--- src/rtl/trip_timer.sv ---
// Trip clock: half-second prescaler, H:M:S time with saturating second/minute
// accumulators, and a first-word-fall-through lap capture buffer.
module trip_timer #(
  parameter int CYCLES_PER_HALF_SEC = 1024,
  parameter int HRS_MAX             = 99,
  parameter int ACCUM_W             = 13,
  parameter int LAP_DEPTH           = 4
) (
  input  logic                               clock,
  input  logic                               reset,
  input  logic                               enable,
  input  logic                               clear,
  input  logic                               lap_req,
  input  logic                               lap_rd,
  output logic [18:0]                        hms_time,
  output logic [ACCUM_W-1:0]                 sec_accum,
  output logic [ACCUM_W-1:0]                 min_accum,
  output logic                               half_sec_pulse,
  output logic                               sec_pulse,
  output logic                               wrap_pulse,
  output logic [18:0]                        lap_data,
  output logic                               lap_valid,
  output logic                               lap_full,
  output logic [$clog2(LAP_DEPTH+1)-1:0]     lap_count,
  output logic                               lap_overrun
);

  localparam int PSW = (CYCLES_PER_HALF_SEC > 2) ? $clog2(CYCLES_PER_HALF_SEC) : 1;
  localparam int PW  = $clog2(LAP_DEPTH);
  localparam int CW  = $clog2(LAP_DEPTH+1);
  localparam logic [ACCUM_W-1:0] ACC_MAX = {ACCUM_W{1'b1}};

  logic [PSW-1:0] presc;
  logic           phase;
  logic [6:0]     hs;
  logic [5:0]     mins;
  logic [6:0]     hrs;
  logic           ht, adv, hs_wrap, min_wrap, hrs_wrap;

  assign ht       = (presc == PSW'(CYCLES_PER_HALF_SEC-1));
  assign adv      = ht & enable;
  assign hs_wrap  = (hs == 7'd119);
  assign min_wrap = (mins == 6'd59);
  assign hrs_wrap = (hrs == 7'(HRS_MAX));
  assign hms_time = {hrs, mins, hs[6:1]};

  always_ff @(posedge clock) begin
    if (reset || clear) begin
      presc          <= '0;
      phase          <= 1'b0;
      hs             <= '0;
      mins           <= '0;
      hrs            <= '0;
      sec_accum      <= '0;
      min_accum      <= '0;
      half_sec_pulse <= 1'b0;
      sec_pulse      <= 1'b0;
      wrap_pulse     <= 1'b0;
    end else begin
      presc          <= ht ? '0 : presc + 1'b1;
      half_sec_pulse <= ht;
      sec_pulse      <= ht & phase;
      wrap_pulse     <= adv & hs_wrap & min_wrap & hrs_wrap;
      if (ht) phase <= ~phase;
      if (adv) begin
        if (phase && sec_accum != ACC_MAX) sec_accum <= sec_accum + 1'b1;
        if (hs_wrap) begin
          hs <= '0;
          if (min_accum != ACC_MAX) min_accum <= min_accum + 1'b1;
          if (min_wrap) begin
            mins <= '0;
            hrs  <= hrs_wrap ? '0 : hrs + 1'b1;
          end else begin
            mins <= mins + 1'b1;
          end
        end else begin
          hs <= hs + 1'b1;
        end
      end
    end
  end

  // Lap buffer: head, valid, full and count are registered from next-state values.
  logic [LAP_DEPTH-1:0][18:0] mem;
  logic [PW-1:0]              rd_ptr, wr_ptr, rd_nxt;
  logic                       do_pop, do_push;
  logic [CW-1:0]              cnt_nxt;
  logic [18:0]                head_nxt;

  always_comb begin
    rd_nxt   = rd_ptr + 1'b1;
    do_pop   = lap_rd & (lap_count != '0);
    do_push  = lap_req & (~lap_full | do_pop);
    cnt_nxt  = lap_count + CW'(do_push) - CW'(do_pop);
    head_nxt = '0;
    if (cnt_nxt != '0) begin
      if (do_pop)
        head_nxt = (lap_count == CW'(1)) ? hms_time : mem[rd_nxt];
      else
        head_nxt = (lap_count == '0) ? hms_time : lap_data;
    end
  end

  always_ff @(posedge clock) begin
    if (reset || clear) begin
      mem         <= '0;
      rd_ptr      <= '0;
      wr_ptr      <= '0;
      lap_count   <= '0;
      lap_data    <= '0;
      lap_valid   <= 1'b0;
      lap_full    <= 1'b0;
      lap_overrun <= 1'b0;
    end else begin
      if (do_push) begin
        mem[wr_ptr] <= hms_time;
        wr_ptr      <= wr_ptr + 1'b1;
      end
      if (do_pop) rd_ptr <= rd_nxt;
      lap_count   <= cnt_nxt;
      lap_data    <= head_nxt;
      lap_valid   <= (cnt_nxt != '0);
      lap_full    <= (cnt_nxt == CW'(LAP_DEPTH));
      lap_overrun <= lap_overrun | (lap_req & ~do_push);
    end
  end

endmodule
--- config.mk ---
export PLATFORM = asap7
export DESIGN_NAME = trip_timer
export DESIGN_NICKNAME = d
export VERILOG_FILES = /design/src/rtl/trip_timer.sv
export SDC_FILE = /design/constraint.sdc
export NUM_CORES = 1
export LEC_CHECK = 0
export BUFFER_PORTS_ARGS = -buffer_cell BUFx2_ASAP7_75t_R
export CAP_MARGIN = 15
export CORE_MARGIN = 1
export CORE_UTILIZATION = 57
export CORNER = TC
export CTS_CLUSTER_DIAMETER = 5
export DETAILED_ROUTE_END_ITERATION = 12
export GPL_TIMING_DRIVEN = 0
export PLACE_DENSITY_LB_ADDON = 0.25
export SLEW_MARGIN = 20
export SYNTH_ARGS = -nofsm -noshare
export SYNTH_HDL_FRONTEND = slang
export SYNTH_SLANG_ARGS = --single-unit
export TNS_END_PERCENT = 1
--- constraint.sdc ---
# times in ps, capacitances in fF
create_clock -name clock -period 395 [get_ports clock]
set_input_delay 0 -clock clock [delete_from_list [all_inputs] [get_ports clock]]
set_output_delay 0 -clock clock [all_outputs]
set_load 10 [all_outputs]
==> results of run 1 <==
==> worst paths after layout <==
check / endpoint / depth (start not counted) / start
worst max-delay path: lap_data[10]$_SDFFE_PP0P_ / 8 / lap_count[1]$_SDFF_PP0_
worst min register to register: mem[65]$_SDFFE_PP0P_ / 1 / mem[65]$_SDFFE_PP0P_
worst max register to register: lap_data[10]$_SDFFE_PP0P_ / 8 / lap_count[1]$_SDFF_PP0_
worst min-delay path: hs[1]$_SDFFE_PP0P_ / 6 / enable
==> metal layers <==
metal	vias up	wire length (um)	track usage (%)
M3	495	1200	23.2
M4	60	237	3.33
M2	4564	936	25.7
M1	3314	-	-
M7	-	0	0
M5	0	51	2.22
M6	0	0	0
==> cells by family (layout without fill, tap and decap cells) <==
logic type                 Yosys count  after routing  synth area share, %
and+or+nand+nor                    267            267                 21.1
adders and majority gates            1              1                0.176
DFF                                165            165                 41.5
buffers and inverters              189            310                 9.38
xor gates and xnor gates            14             14                 1.94
AOI/OAI and AO/OA                  273            273                 25.9
==> through the flow <==
step / area (sq um) / setup slack [ps] / util [%]
final: 131 / 15.1 / 65.9
after global routing: 131 / 6.71 / 65.9
after CTS: 131 / 4.84 / 65.8
after detailed placement: 125 / -2.55 / 62.5
after global placement: 125 / -0.116 / 62.5
after floorplan: 116 / 21.9 / -
==> timing repair <==
action,in CTS,in global routing
pin swaps,0,0
hold endpoints to repair,51,1
gates cloned,0,0
hold buffers,11,1
endpoints found under the setup margin,7,20
gates resized for setup,1,3
==> synth_stat cells <==
master	number	share of area, %
INVx1_ASAP7_75t_R	109	4.1
XOR2x2_ASAP7_75t_R	4	0.55
OR3x2_ASAP7_75t_R	1	0.088
OA211x2_ASAP7_75t_R	33	3.3
BUFx6f_ASAP7_75t_R	3	0.38
AO21x2_ASAP7_75t_R	1	0.088
OR3x1_ASAP7_75t_R	29	2.2
OAI21x1_ASAP7_75t_R	20	2.0
AO22x1_ASAP7_75t_R	1	0.11
AND2x2_ASAP7_75t_R	19	1.4
OR5x1_ASAP7_75t_R	7	0.70
AND5x1_ASAP7_75t_R	1	0.10
INVx2_ASAP7_75t_R	1	0.050
AOI21x1_ASAP7_75t_R	89	9.0
XNOR2x2_ASAP7_75t_R	10	1.4
BUFx2_ASAP7_75t_R	73	4.6
AO221x1_ASAP7_75t_R	10	1.3
BUFx3_ASAP7_75t_R	2	0.15
NOR2x1_ASAP7_75t_R	42	3.2
AND3x1_ASAP7_75t_R	65	4.9
NOR3x1_ASAP7_75t_R	4	0.55
AOI211x1_ASAP7_75t_R	1	0.15
FAx1_ASAP7_75t_R	1	0.18
AO31x2_ASAP7_75t_R	1	0.20
NAND3x1_ASAP7_75t_R	1	0.14
AOI221x1_ASAP7_75t_R	1	0.18
OA222x2_ASAP7_75t_R	8	1.2
DFFHQNx1_ASAP7_75t_R	165	42
OA21x2_ASAP7_75t_R	14	1.2
OA22x2_ASAP7_75t_R	1	0.13
AND4x1_ASAP7_75t_R	9	0.79
NAND2x1_ASAP7_75t_R	49	3.7
OR2x2_ASAP7_75t_R	13	0.98
BUFx4f_ASAP7_75t_R	1	0.10
AO21x1_ASAP7_75t_R	93	7.0
OR4x1_ASAP7_75t_R	27	2.4
==> flip-flops by register name, indices dropped and copies added, names as in the netlist, 2 cells and up <==
register and flops:
min_accum 13, wr_ptr 2, hrs 7, lap_data 19, presc 10, mins 6, lap_count 3, mem 76
sec_accum 13, hs 7, rd_ptr 2
==> worst max-delay path: cells and delay by family (launching register included) <==
| kind | cells | cell delay, ps |
|---|---|---|
| fa+ha+maj | 1 | 77 |
| compound gates | 2 | 41 |
| buf+inv | 1 | 33 |
| flops | 1 | 80 |
| simple gates | 4 | 126 |
==> power groups by stage <==
stage	sequential, mW	clock, mW	combinational, mW
finish	0.508	0.466	0.0829
global route	0.508	0.482	0.0862
CTS	0.509	0.467	0.0819
detailed placement	0.525	0	0.0800
global placement	0.525	0	0.0794
floorplan	0.525	0	0.0684
==> cell type report <==
cell class                      count  area (sq um)
Timing Repair Buffer               89          6.49
Multi-Input combinational cell    555          57.1
Buffer                             79          6.08
Tap cell                          104          3.03
Inverter                          110          4.83
Fill cell                        1087          67.9
Sequential cell                   165          48.1
Clock inverter                      7         0.831
Clock buffer                       25          5.03
==> metrics.md, run 1 <==
| Metric | Value |
|---|---|
| Number of clock sinks seen by CTS | `165` |
| Post-Synthesis Cell Area | `116 sq um` |
| Commonest cells after routing, fill and taps aside | `DFFHQNx1_ASAP7_75t_R (164), BUFx2_ASAP7_75t_R (162), INVx1_ASAP7_75t_R (109)` |
| Layout net count | `1,024` |
| Max incr delay on CP | `80 ps` |
| Residual overflow from global routing | `0` |
| Critical Setup Path Class | `reg -> reg` |
| Cell Int Power | `808 uW` |
| Buffers inserted during post-CTS setup optimization | `0` |
| RePlAce Congestion | `0.582` |
| Ratio of cells with drive above 1 in the final layout | `29.9%` |
| Power density cells | `8050 mW/mm^2` |
| Share of power burned in registers | `48.1%` |
| Root buffer cell | `BUFx4_ASAP7_75t_R` |
| Total I/O pin count | `79` |
| Run status | `complete, no violations` |
| Final-report hold violation count | `0` |
| Average vias per placed instance | `7.44` |
| Number of storage elements in the synthesis netlist | `165` |
| Max Root-Sink Buffers | `2` |
| RSZ-0062 raised after global routing | `false` |
| Detailed Route Iter0 Violations | `188` |
| Slew at the pin with the worst max-slew slack | `121 ps` |
| Layout overhead on the synthesized area | `13.4%` |
| Skew-Pair Late Insertion Delay | `86 ps` |
| Share of total power in the clock network | `44.1%` |
| Endpoints failing setup | `0` |
| Clock transition time at the flip-flop clock pins of the worst setup and hold paths | `16 ps` |
| Min Hold Slack | `1.12 ps` |
| DRT Wirelength | `2430 um` |
| Number of I/O port buffers | `77` |
| GRT Util Overall | `11.2%` |
| Clock tree from TritonCTS | `done` |
| Vias | `8,433` |
| Ant. Diodes | `0` |
| First-pass GRT wire length | `3820 um` |
| TritonCTS Buffers | `17` |
| Total Die Area | `264 sq um` |
| Total DRC errors in the routed layout | `0` |
| Row count | `52` |
| H-tree levels | `4` |
| Final Max Slew Viols | `0` |
| Final std cells w/o fill | `1,134` |
| Highest achievable clock rate | `2.63 GHz` |
| Data arrival time of the critical path | `448 ps` |
| Worst vdd rail ir drop | `3.16 mV` |
| Worst max-slew margin expressed relative to the limit | `62.1%` |
| Number of max-cap violations | `0` |
| Setup total negative slack | `0 ps` |
| Number of search-and-repair iterations in the first detailed-routing pass | `4` |
| Power after layout | `1.06 mW` |
| Share of the yosys chip area belonging to registers | `41.5%` |
| Net switching fraction of the power | `23.6%` |
| Number of distinct library cell variants in the gate-level netlist after synthesis | `36` |
| Combinational power share | `7.8%` |
| Nature of the critical path endpoint | `flop` |
| Period utilization | `96.2%` |
| Effective utilization at floorplan | `58.1%` |
| Final clock skew | `6.49 ps` |
| Most common library cell in the layout ignoring fill and taps | `DFFHQNx1_ASAP7_75t_R` |
| Number of nets still failing antenna checks after routing | `0` |
| Total leakage power | `125 nW` |
| Synth Net Count | `916` |
| Post-detailed-placement half-perimeter wirelength | `1780 um` |
| Gate Count Post-Synth | `909` |
| Switching power | `250 uW` |
| Series of cell instances along the critical path | `NAND3x2, NAND2x1, OR2x2, FAx1, AND2x2, AO21x1, BUFx3, AOI21x1` |
| Avg Cell Area, Syn | `0.128 sq um` |
| Sort of element at the start of the critical path | `flop` |
| Path type of the worst min-delay path | `in -> reg` |
| Ys Warns | `1` |
| Register-to-register setup slack | `15 ps` |
| Final period demand of the worst path | `380 ps` |
| Cell with the largest stage delay on the worst path | `DFFHQNx2_ASAP7_75t_R` |
| Post-placement cell count | `1,090` |
| Horizontal die dimension | `16.3 um` |
| Number of global-route vias before repair | `7,619` |
| Average wire per standard cell | `2.14 um` |
| Height of the chip | `16.3 um` |
| Area of the core region | `199 sq um` |
| Pin count of the biggest net entering global routing | `17` |
| Worst-path maximum fanout | `10` |
| Required time at the worst-slack endpoint | `463 ps` |
Note: power is estimated with default switching activity, not from simulation.
==> inputs of run 2 (changes only) <==
--- a/config.mk
+++ b/config.mk
@@ -14,6 +14,6 @@
 export DETAILED_ROUTE_END_ITERATION = 12
 export GPL_TIMING_DRIVEN = 0
-export PLACE_DENSITY_LB_ADDON = 0.25
-export SLEW_MARGIN = 20
+export PLACE_DENSITY_LB_ADDON = 0.12
+export SLEW_MARGIN = 10
 export SYNTH_ARGS = -nofsm -noshare
 export SYNTH_HDL_FRONTEND = slang
==> constraint.sdc (replaced) <==
# times in ps, capacitances in fF
create_clock -name clock -period 395 [get_ports clock]
set_input_delay 39.5 -clock clock [delete_from_list [all_inputs] [get_ports clock]]
set_output_delay 39.5 -clock clock [all_outputs]
set_load 10 [all_outputs]
==> run 2 against run 1 <==
Utilization down 0.72 points. Power decreased by 2.3%. Die area unchanged. Wire length up 1.9%. Register-to-register slack lost 3 ps. Worst hold slack improved by 2.5 ps. Count of clock-buffer cells in the layout shrank 5. Design area fell by 1.1%. Sequential power barely moved. Highest routed layer unchanged.
==> metrics.md, run 2 (synthesized netlist as in run 1, its figures left out) <==
| Metric | Value |
|---|---|
| Setup total negative slack | `0 ps (unchanged)` |
| Worst slack, placed | `1.44 ps (was -2.55 ps)` |
| Horizontal die dimension | `16.3 um (unchanged)` |
| Post-detailed-placement half-perimeter wirelength | `1780 um (about the same)` |
| Ant. Diodes | `0 (unchanged)` |
| Worst-path maximum fanout | `10 (unchanged)` |
| TritonCTS Buffers | `17 (unchanged)` |
| Run status | `complete, no violations (unchanged)` |
| H-tree levels | `4 (unchanged)` |
| Total DRC errors in the routed layout | `0 (unchanged)` |
| Cell depth of the worst hold path | `4 (was 6)` |
| RSZ-0062 raised after global routing | `true (was false)` |
| Final period demand of the worst path | `383 ps (was 380 ps)` |
| Average wire per standard cell | `2.20 um (was 2.14 um)` |
| Number of clock sinks seen by CTS | `165 (unchanged)` |
| Power after layout | `1.03 mW (was 1.06 mW)` |
| Commonest cells after routing, fill and taps aside | `DFFHQNx1_ASAP7_75t_R (164), BUFx2_ASAP7_75t_R (149), INVx1_ASAP7_75t_R (109) (was DFFHQNx1_ASAP7_75t_R (164), BUFx2_ASAP7_75t_R (162), INVx1_ASAP7_75t_R (109))` |
| Most common library cell in the layout ignoring fill and taps | `DFFHQNx1_ASAP7_75t_R (unchanged)` |
| Clock transition time at the flip-flop clock pins of the worst setup and hold paths | `16 ps (about the same)` |
| Worst max-slew margin expressed relative to the limit | `63.5% (was 62.1%)` |
| Net switching fraction of the power | `25.1% (was 23.6%)` |
| Combinational power share | `7.9% (was 7.8%)` |
| Skew-Pair Late Insertion Delay | `86 ps (about the same)` |
| Period utilization | `97.0% (was 96.2%)` |
| Sort of element at the start of the critical path | `flop (unchanged)` |
| Register name with the most flops | `mem (unchanged)` |
| Final worst-path setup slack | `12.0 ps (was 15.1 ps)` |
| Slew at the pin with the worst max-slew slack | `117 ps (was 121 ps)` |
| Effective utilization at floorplan | `58.1% (unchanged)` |
| Final Max Slew Viols | `0 (unchanged)` |
| Root buffer cell | `BUFx4_ASAP7_75t_R (unchanged)` |
| Number of max-cap violations | `0 (unchanged)` |
| Pin count of the biggest net entering global routing | `17 (unchanged)` |
| Data arrival time of the critical path | `452 ps (was 448 ps)` |
| WL M3 | `1220 um (was 1200 um)` |
| Layout net count | `1,012 (was 1,024)` |
| Area used by sequential logic in the layout | `48.1 sq um (unchanged)` |
| Utilization of the core after routing | `65.2% (was 65.9%)` |
| Quantity of hold-fixing buffers added after cts | `0 (was 11)` |
| Post-placement cell count | `1,090 (unchanged)` |
| Path type of the worst min-delay path | `in -> reg (unchanged)` |
| Endpoints failing setup | `0 (unchanged)` |
| Final clock skew | `5.95 ps (was 6.49 ps)` |
| Ratio of cells with drive above 1 in the final layout | `29.1% (was 29.9%)` |
| Total leakage power | `123 nW (was 125 nW)` |
| Highest achievable clock rate | `2.61 GHz (was 2.63 GHz)` |
| Residual overflow from global routing | `0 (unchanged)` |
| Final-report hold violation count | `0 (unchanged)` |
| Max Root-Sink Buffers | `2 (unchanged)` |
| Wire length on M2 | `954 um (was 936 um)` |
| Topmost layer with routed signal wires | `M5 (unchanged)` |
| Area of the core region | `199 sq um (unchanged)` |
| Clock tree from TritonCTS | `done (unchanged)` |
| First-pass GRT wire length | `3820 um (about the same)` |
| Total Die Area | `264 sq um (unchanged)` |
| Count of cells resized by post-cts repair | `1 (unchanged)` |
| Detailed Route Iter0 Violations | `201 (was 188)` |
| Startpoint of the worst hold path | `lap_req (was enable)` |
| Area of combinational cells with multiple inputs | `57.1 sq um (unchanged)` |
| Destination of the worst hold path | `lap_overrun$_SDFF_PP0_ (was hs[1]$_SDFFE_PP0P_)` |
| Required time at the worst-slack endpoint | `464 ps (was 463 ps)` |
| Vias | `8,330 (was 8,433)` |
| Power density cells | `7950 mW/mm^2 (was 8050 mW/mm^2)` |
| Layout overhead on the synthesized area | `12.2% (was 13.4%)` |
| Number of nets still failing antenna checks after routing | `0 (unchanged)` |
| Switching power | `260 uW (was 250 uW)` |
| Share of power burned in registers | `49.2% (was 48.1%)` |
| Fillers | `1,102 (was 1,087)` |
| Reg-to-reg startpoint | `lap_count[1]$_SDFF_PP0_ (unchanged)` |
| Worst vdd rail ir drop | `3.07 mV (was 3.16 mV)` |
| Critical Setup Path Class | `reg -> reg (unchanged)` |
| GRT Util Overall | `11.4% (was 11.2%)` |
| Share of total power in the clock network | `43.0% (was 44.1%)` |
| Row count | `52 (unchanged)` |
| Number of global-route vias before repair | `7,521 (was 7,619)` |
| Depth of the most critical reg-to-reg path | `10 (was 8)` |
| Total I/O pin count | `79 (unchanged)` |
| Top Registers | `mem (76), lap_data (19) (unchanged)` |
| Number of I/O port buffers | `77 (unchanged)` |
| Height of the chip | `16.3 um (unchanged)` |
| Register-to-register setup slack | `12 ps (was 15 ps)` |
| Max reg flops | `76 (unchanged)` |
| Number of search-and-repair iterations in the first detailed-routing pass | `4 (unchanged)` |
| RePlAce Congestion | `0.579 (was 0.582)` |
| Buffers inserted during post-CTS setup optimization | `0 (unchanged)` |
| Final std cells w/o fill | `1,122 (was 1,134)` |
| Capture instance of the worst register-to-register path | `lap_data[10]$_SDFFE_PP0P_ (unchanged)` |
| Routed M4 length | `238 um (was 237 um)` |
| Average vias per placed instance | `7.42 (was 7.44)` |
| DRT Wirelength | `2470 um (was 2430 um)` |
| Nature of the critical path endpoint | `flop (unchanged)` |
| Cell Int Power | `773 uW (was 808 uW)` |
run 2: worst max path at each step:
stage | endpoint | cells past startpoint | start | slack, ps
floorplan | lap_data[10]$_SDFFE_PP0P_ | 10 | lap_count[1]$_SDFF_PP0_ | 22
global placement | lap_data[4]$_SDFFE_PP0P_ | 10 | lap_count[1]$_SDFF_PP0_ | 0.6
detailed placement | lap_data[3]$_SDFFE_PP0P_ | 10 | lap_count[1]$_SDFF_PP0_ | 1
CTS | lap_data[5]$_SDFFE_PP0P_ | 10 | lap_count[1]$_SDFF_PP0_ | 5
global route | lap_data[10]$_SDFFE_PP0P_ | 8 | lap_count[1]$_SDFF_PP0_ | -2
finish | lap_data[10]$_SDFFE_PP0P_ | 10 | lap_count[1]$_SDFF_PP0_ | 12
run 2: final cells by class:
| class | instances | share of cell area, % |
|---|---|---|
| Inverter | 110 | 3.71 |
| Multi-Input combinational cell | 555 | 43.9 |
| Clock inverter | 12 | 0.852 |
| Timing Repair Buffer | 77 | 4.32 |
| Sequential cell | 165 | 37.0 |
| Tap cell | 104 | 2.33 |
| Clock buffer | 20 | 3.24 |
| Buffer | 79 | 4.66 |
run 2: metal layers:
metal  up-vias  global-route usage (%)
M1        3290                       -
M2        4505                    26.3
M3         467                    23.4
M4          68                    3.20
M5           0                    2.66
M6           0                       0
M7           -                       0
run 2: stage by stage:
step / hold slack (ps) / instance area (sq um)
3_5_place_dp: 51.7 / 125
3_3_place_gp: 51.8 / 125
5_1_grt: 0.665 / 130
2_1_floorplan: 49.8 / 116
6_report: 3.62 / 130
4_1_cts: 0.176 / 130
run 2: worst max-delay path, cell delays in order, from the launching register on:
cell                  delay [ps]
DFFHQNx2_ASAP7_75t_R          79
NAND3x2_ASAP7_75t_R           35
NAND2x1_ASAP7_75t_R           19
OR2x2_ASAP7_75t_R             30
FAx1_ASAP7_75t_R              25
XNOR2x2_ASAP7_75t_R           41
XNOR2x2_ASAP7_75t_R           28
AND2x2_ASAP7_75t_R            20
AO21x1_ASAP7_75t_R            23
BUFx2_ASAP7_75t_R             42
AOI21x1_ASAP7_75t_R           22
run 2: power groups by stage:
| stage | combinational, mW | clock, mW | sequential, mW |
|---|---|---|---|
| finish | 0.0812 | 0.444 | 0.508 |
| global route | 0.0846 | 0.460 | 0.507 |
| CTS | 0.0807 | 0.446 | 0.508 |
| detailed placement | 0.0806 | 0 | 0.525 |
| global placement | 0.0801 | 0 | 0.525 |
| floorplan | 0.0684 | 0 | 0.525 |
==> inputs of run 3 (changes only) <==
- CTS_CLUSTER_SIZE: not set -> 25
- clock period: 395 -> 404 ps (I/O delays scaled with it)
==> run 3 against run 2 <==
Register-to-register slack gained 4 ps. Wire length is essentially flat. Power shrank 2.2%. Sequential cell count is the same. Sequential share of layout area is essentially flat. Clock skew is essentially flat. Utilization shrank 0.073 points.
==> metrics.md, run 3 (synthesized netlist as in run 1, its figures left out) <==
| Metric | Value |
|---|---|
| Power after layout | `1.01 mW (was 1.03 mW)` |
| Number of nets still failing antenna checks after routing | `0 (unchanged)` |
| Number of I/O port buffers | `77 (unchanged)` |
| Vias | `8,338 (was 8,330)` |
| Nature of the critical path endpoint | `flop (unchanged)` |
| Register name with the most flops | `mem (unchanged)` |
| Max incr delay on CP | `77 ps (was 79 ps)` |
| Number of global-route vias before repair | `7,521 (unchanged)` |
| Final period demand of the worst path | `388 ps (was 383 ps)` |
| Final Max Slew Viols | `0 (unchanged)` |
| Register-to-register setup slack | `16 ps (was 12 ps)` |
| Area of combinational cells with multiple inputs | `56.9 sq um (was 57.1 sq um)` |
| Depth of the most critical reg-to-reg path | `10 (unchanged)` |
| Ratio of cells with drive above 1 in the final layout | `29.0% (was 29.1%)` |
| Timing startpoint of the critical path | `lap_count[1]$_SDFF_PP0_ (unchanged)` |
| Row count | `52 (unchanged)` |
| Run status | `complete, no violations (unchanged)` |
| Layout overhead on the synthesized area | `12.1% (was 12.2%)` |
| Reg-to-reg startpoint | `lap_count[1]$_SDFF_PP0_ (unchanged)` |
| Period utilization | `96.1% (was 97.0%)` |
| Topmost layer with routed signal wires | `M5 (unchanged)` |
| Layout net count | `1,012 (unchanged)` |
| Residual overflow from global routing | `0 (unchanged)` |
| Routed M4 length | `226 um (was 238 um)` |
| H-tree levels | `4 (unchanged)` |
| Number of clock sinks seen by CTS | `165 (unchanged)` |
| Number of max-cap violations | `0 (unchanged)` |
| Total I/O pin count | `79 (unchanged)` |
| Height of the chip | `16.3 um (unchanged)` |
| Most common library cell in the layout ignoring fill and taps | `DFFHQNx1_ASAP7_75t_R (unchanged)` |
| Post-placement cell count | `1,090 (unchanged)` |
| Fillers | `1,104 (was 1,102)` |
| Post-detailed-placement half-perimeter wirelength | `1780 um (unchanged)` |
| Worst vdd rail ir drop | `3.00 mV (was 3.07 mV)` |
| Area used by sequential logic in the layout | `48.1 sq um (unchanged)` |
| Clock tree from TritonCTS | `done (unchanged)` |
| Total leakage power | `123 nW (about the same)` |
| Final worst-path setup slack | `16.0 ps (was 12.0 ps)` |
| Dominant cell type by count on the critical path | `XNOR2x2_ASAP7_75t_R (unchanged)` |
| Required time at the worst-slack endpoint | `479 ps (was 464 ps)` |
| TritonCTS Buffers | `17 (unchanged)` |
| Skew-Pair Late Insertion Delay | `86 ps (about the same)` |
| Max Root-Sink Buffers | `2 (unchanged)` |
| Combined buffer and inverter count along the critical path | `1 (unchanged)` |
| Largest delay share family, worst path | `simple AND/OR/NAND/NOR gates (unchanged)` |
| Ant. Diodes | `0 (unchanged)` |
| Top Registers | `mem (76), lap_data (19) (unchanged)` |
| Total Die Area | `264 sq um (unchanged)` |
| Commonest cells after routing, fill and taps aside | `DFFHQNx1_ASAP7_75t_R (164), BUFx2_ASAP7_75t_R (150), INVx1_ASAP7_75t_R (109) (was DFFHQNx1_ASAP7_75t_R (164), BUFx2_ASAP7_75t_R (149), INVx1_ASAP7_75t_R (109))` |
| Average wire per standard cell | `2.21 um (was 2.20 um)` |
| Buffers inserted during post-CTS setup optimization | `0 (unchanged)` |
| Slew at the pin with the worst max-slew slack | `116 ps (was 117 ps)` |
| Critical Setup Path Class | `reg -> reg (unchanged)` |
| DRT Wirelength | `2480 um (was 2470 um)` |
| Setup total negative slack | `0 ps (unchanged)` |
| Post-route cell area | `130 sq um (about the same)` |
| RSZ-0062 raised after global routing | `false (was true)` |
| Detailed Route Iter0 Violations | `196 (was 201)` |
| Average vias per placed instance | `7.43 (was 7.42)` |
| Effective utilization at floorplan | `58.1% (unchanged)` |
| Power density cells | `7780 mW/mm^2 (was 7950 mW/mm^2)` |
| WL M3 | `1220 um (about the same)` |
| Number of search-and-repair iterations in the first detailed-routing pass | `4 (unchanged)` |
| Endpoints failing setup | `0 (unchanged)` |
| Quantity of hold-fixing buffers added after cts | `0 (unchanged)` |
| Capture instance of the worst register-to-register path | `lap_data[5]$_SDFFE_PP0P_ (was lap_data[10]$_SDFFE_PP0P_)` |
| Worst slack, placed | `10.4 ps (was 1.44 ps)` |
| Last element of the critical path | `lap_data[5]$_SDFFE_PP0P_ (was lap_data[10]$_SDFFE_PP0P_)` |
| Placed cell areas | `125 sq um (unchanged)` |
| RePlAce Congestion | `0.579 (unchanged)` |
| Series of cell instances along the critical path | `NAND3x1, NAND2x1, OR2x2, FAx1, XNOR2x2, XNOR2x2, AND2x2, AO21x1, BUFx2, NOR2x1 (was NAND3x2, NAND2x1, OR2x2, FAx1, XNOR2x2, XNOR2x2, AND2x2, AO21x1, BUFx2, AOI21x1)` |
| Cell with the largest stage delay on the worst path | `DFFHQNx2_ASAP7_75t_R (unchanged)` |
| Wire length on M2 | `969 um (was 954 um)` |
| Path type of the worst min-delay path | `in -> reg (unchanged)` |
| Highest achievable clock rate | `2.58 GHz (was 2.61 GHz)` |
| Total number of cells along the worst setup path | `10 (unchanged)` |
| Pin count of the biggest net entering global routing | `17 (unchanged)` |
| Sort of element at the start of the critical path | `flop (unchanged)` |
| Final clock skew | `5.99 ps (was 5.95 ps)` |
| Count of cells resized by post-cts repair | `0 (was 1)` |
| Final std cells w/o fill | `1,122 (unchanged)` |
| Total DRC errors in the routed layout | `0 (unchanged)` |
| Horizontal die dimension | `16.3 um (unchanged)` |
| GRT Util Overall | `11.4% (unchanged)` |
| Worst max-slew margin expressed relative to the limit | `63.8% (was 63.5%)` |
| Area of the core region | `199 sq um (unchanged)` |
| Data arrival time of the critical path | `463 ps (was 452 ps)` |
| Root buffer cell | `BUFx4_ASAP7_75t_R (unchanged)` |
| First-pass GRT wire length | `3820 um (unchanged)` |
| Final-report hold violation count | `0 (unchanged)` |
| Max reg flops | `76 (unchanged)` |
| Clock transition time at the flip-flop clock pins of the worst setup and hold paths | `16 ps (about the same)` |
| Worst-path maximum fanout | `10 (unchanged)` |
[run 3: layer usage]
metal	up-vias	track usage (%)
M4	61	3.20
M3	465	23.4
M2	4521	26.3
M5	0	2.66
M1	3291	-
M6	0	0
M7	-	0
[run 3: worst reg2reg max path, delay by kind of cell, from the launching register on]
family / cells / stage delay [ps]
AO/OA/AOI/OAI: 1 / 21
XOR/XNOR: 2 / 72
adder cells (fa/ha/maj): 1 / 26
buffers and inverters: 1 / 43
flip-flops: 1 / 77
AND/OR/NAND/NOR: 5 / 140
[run 3: how the worst min path moves through the flow]
stage	from	cells after the start	to
after global placement	mem[27]$_SDFFE_PP0P_	1	mem[27]$_SDFFE_PP0P_
after floorplan	mem[48]$_SDFFE_PP0P_	1	mem[48]$_SDFFE_PP0P_
after CTS	lap_req	4	lap_overrun$_SDFF_PP0_
after global routing	lap_req	4	lap_overrun$_SDFF_PP0_
after detailed placement	mem[48]$_SDFFE_PP0P_	1	mem[48]$_SDFFE_PP0P_
final	lap_req	4	lap_overrun$_SDFF_PP0_
[run 3: stage by stage]
step	utilization, %	hold WS [ps]
6_report	65.1	4.50
5_1_grt	65.1	1.56
4_1_cts	65.1	1.08
3_5_place_dp	62.5	51.7
3_3_place_gp	62.5	51.8
2_1_floorplan	-	49.8
[run 3: cell type report]
| cell class | count | area share [%] |
|---|---|---|
| Multi-Input combinational cell | 555 | 43.8 |
| Sequential cell | 165 | 37.1 |
| Buffer | 79 | 4.66 |
| Timing Repair Buffer | 77 | 4.32 |
| Inverter | 110 | 3.72 |
| Clock buffer | 20 | 3.24 |
| Tap cell | 104 | 2.33 |
| Clock inverter | 12 | 0.853 |
[run 3: where the power goes]
group / internal (mW) / switching, mW / leakage (nW)
clock network: 0.234 / 0.201 / 7.69
registers: 0.492 / 0.00455 / 36.2
logic: 0.0303 / 0.0488 / 79.3
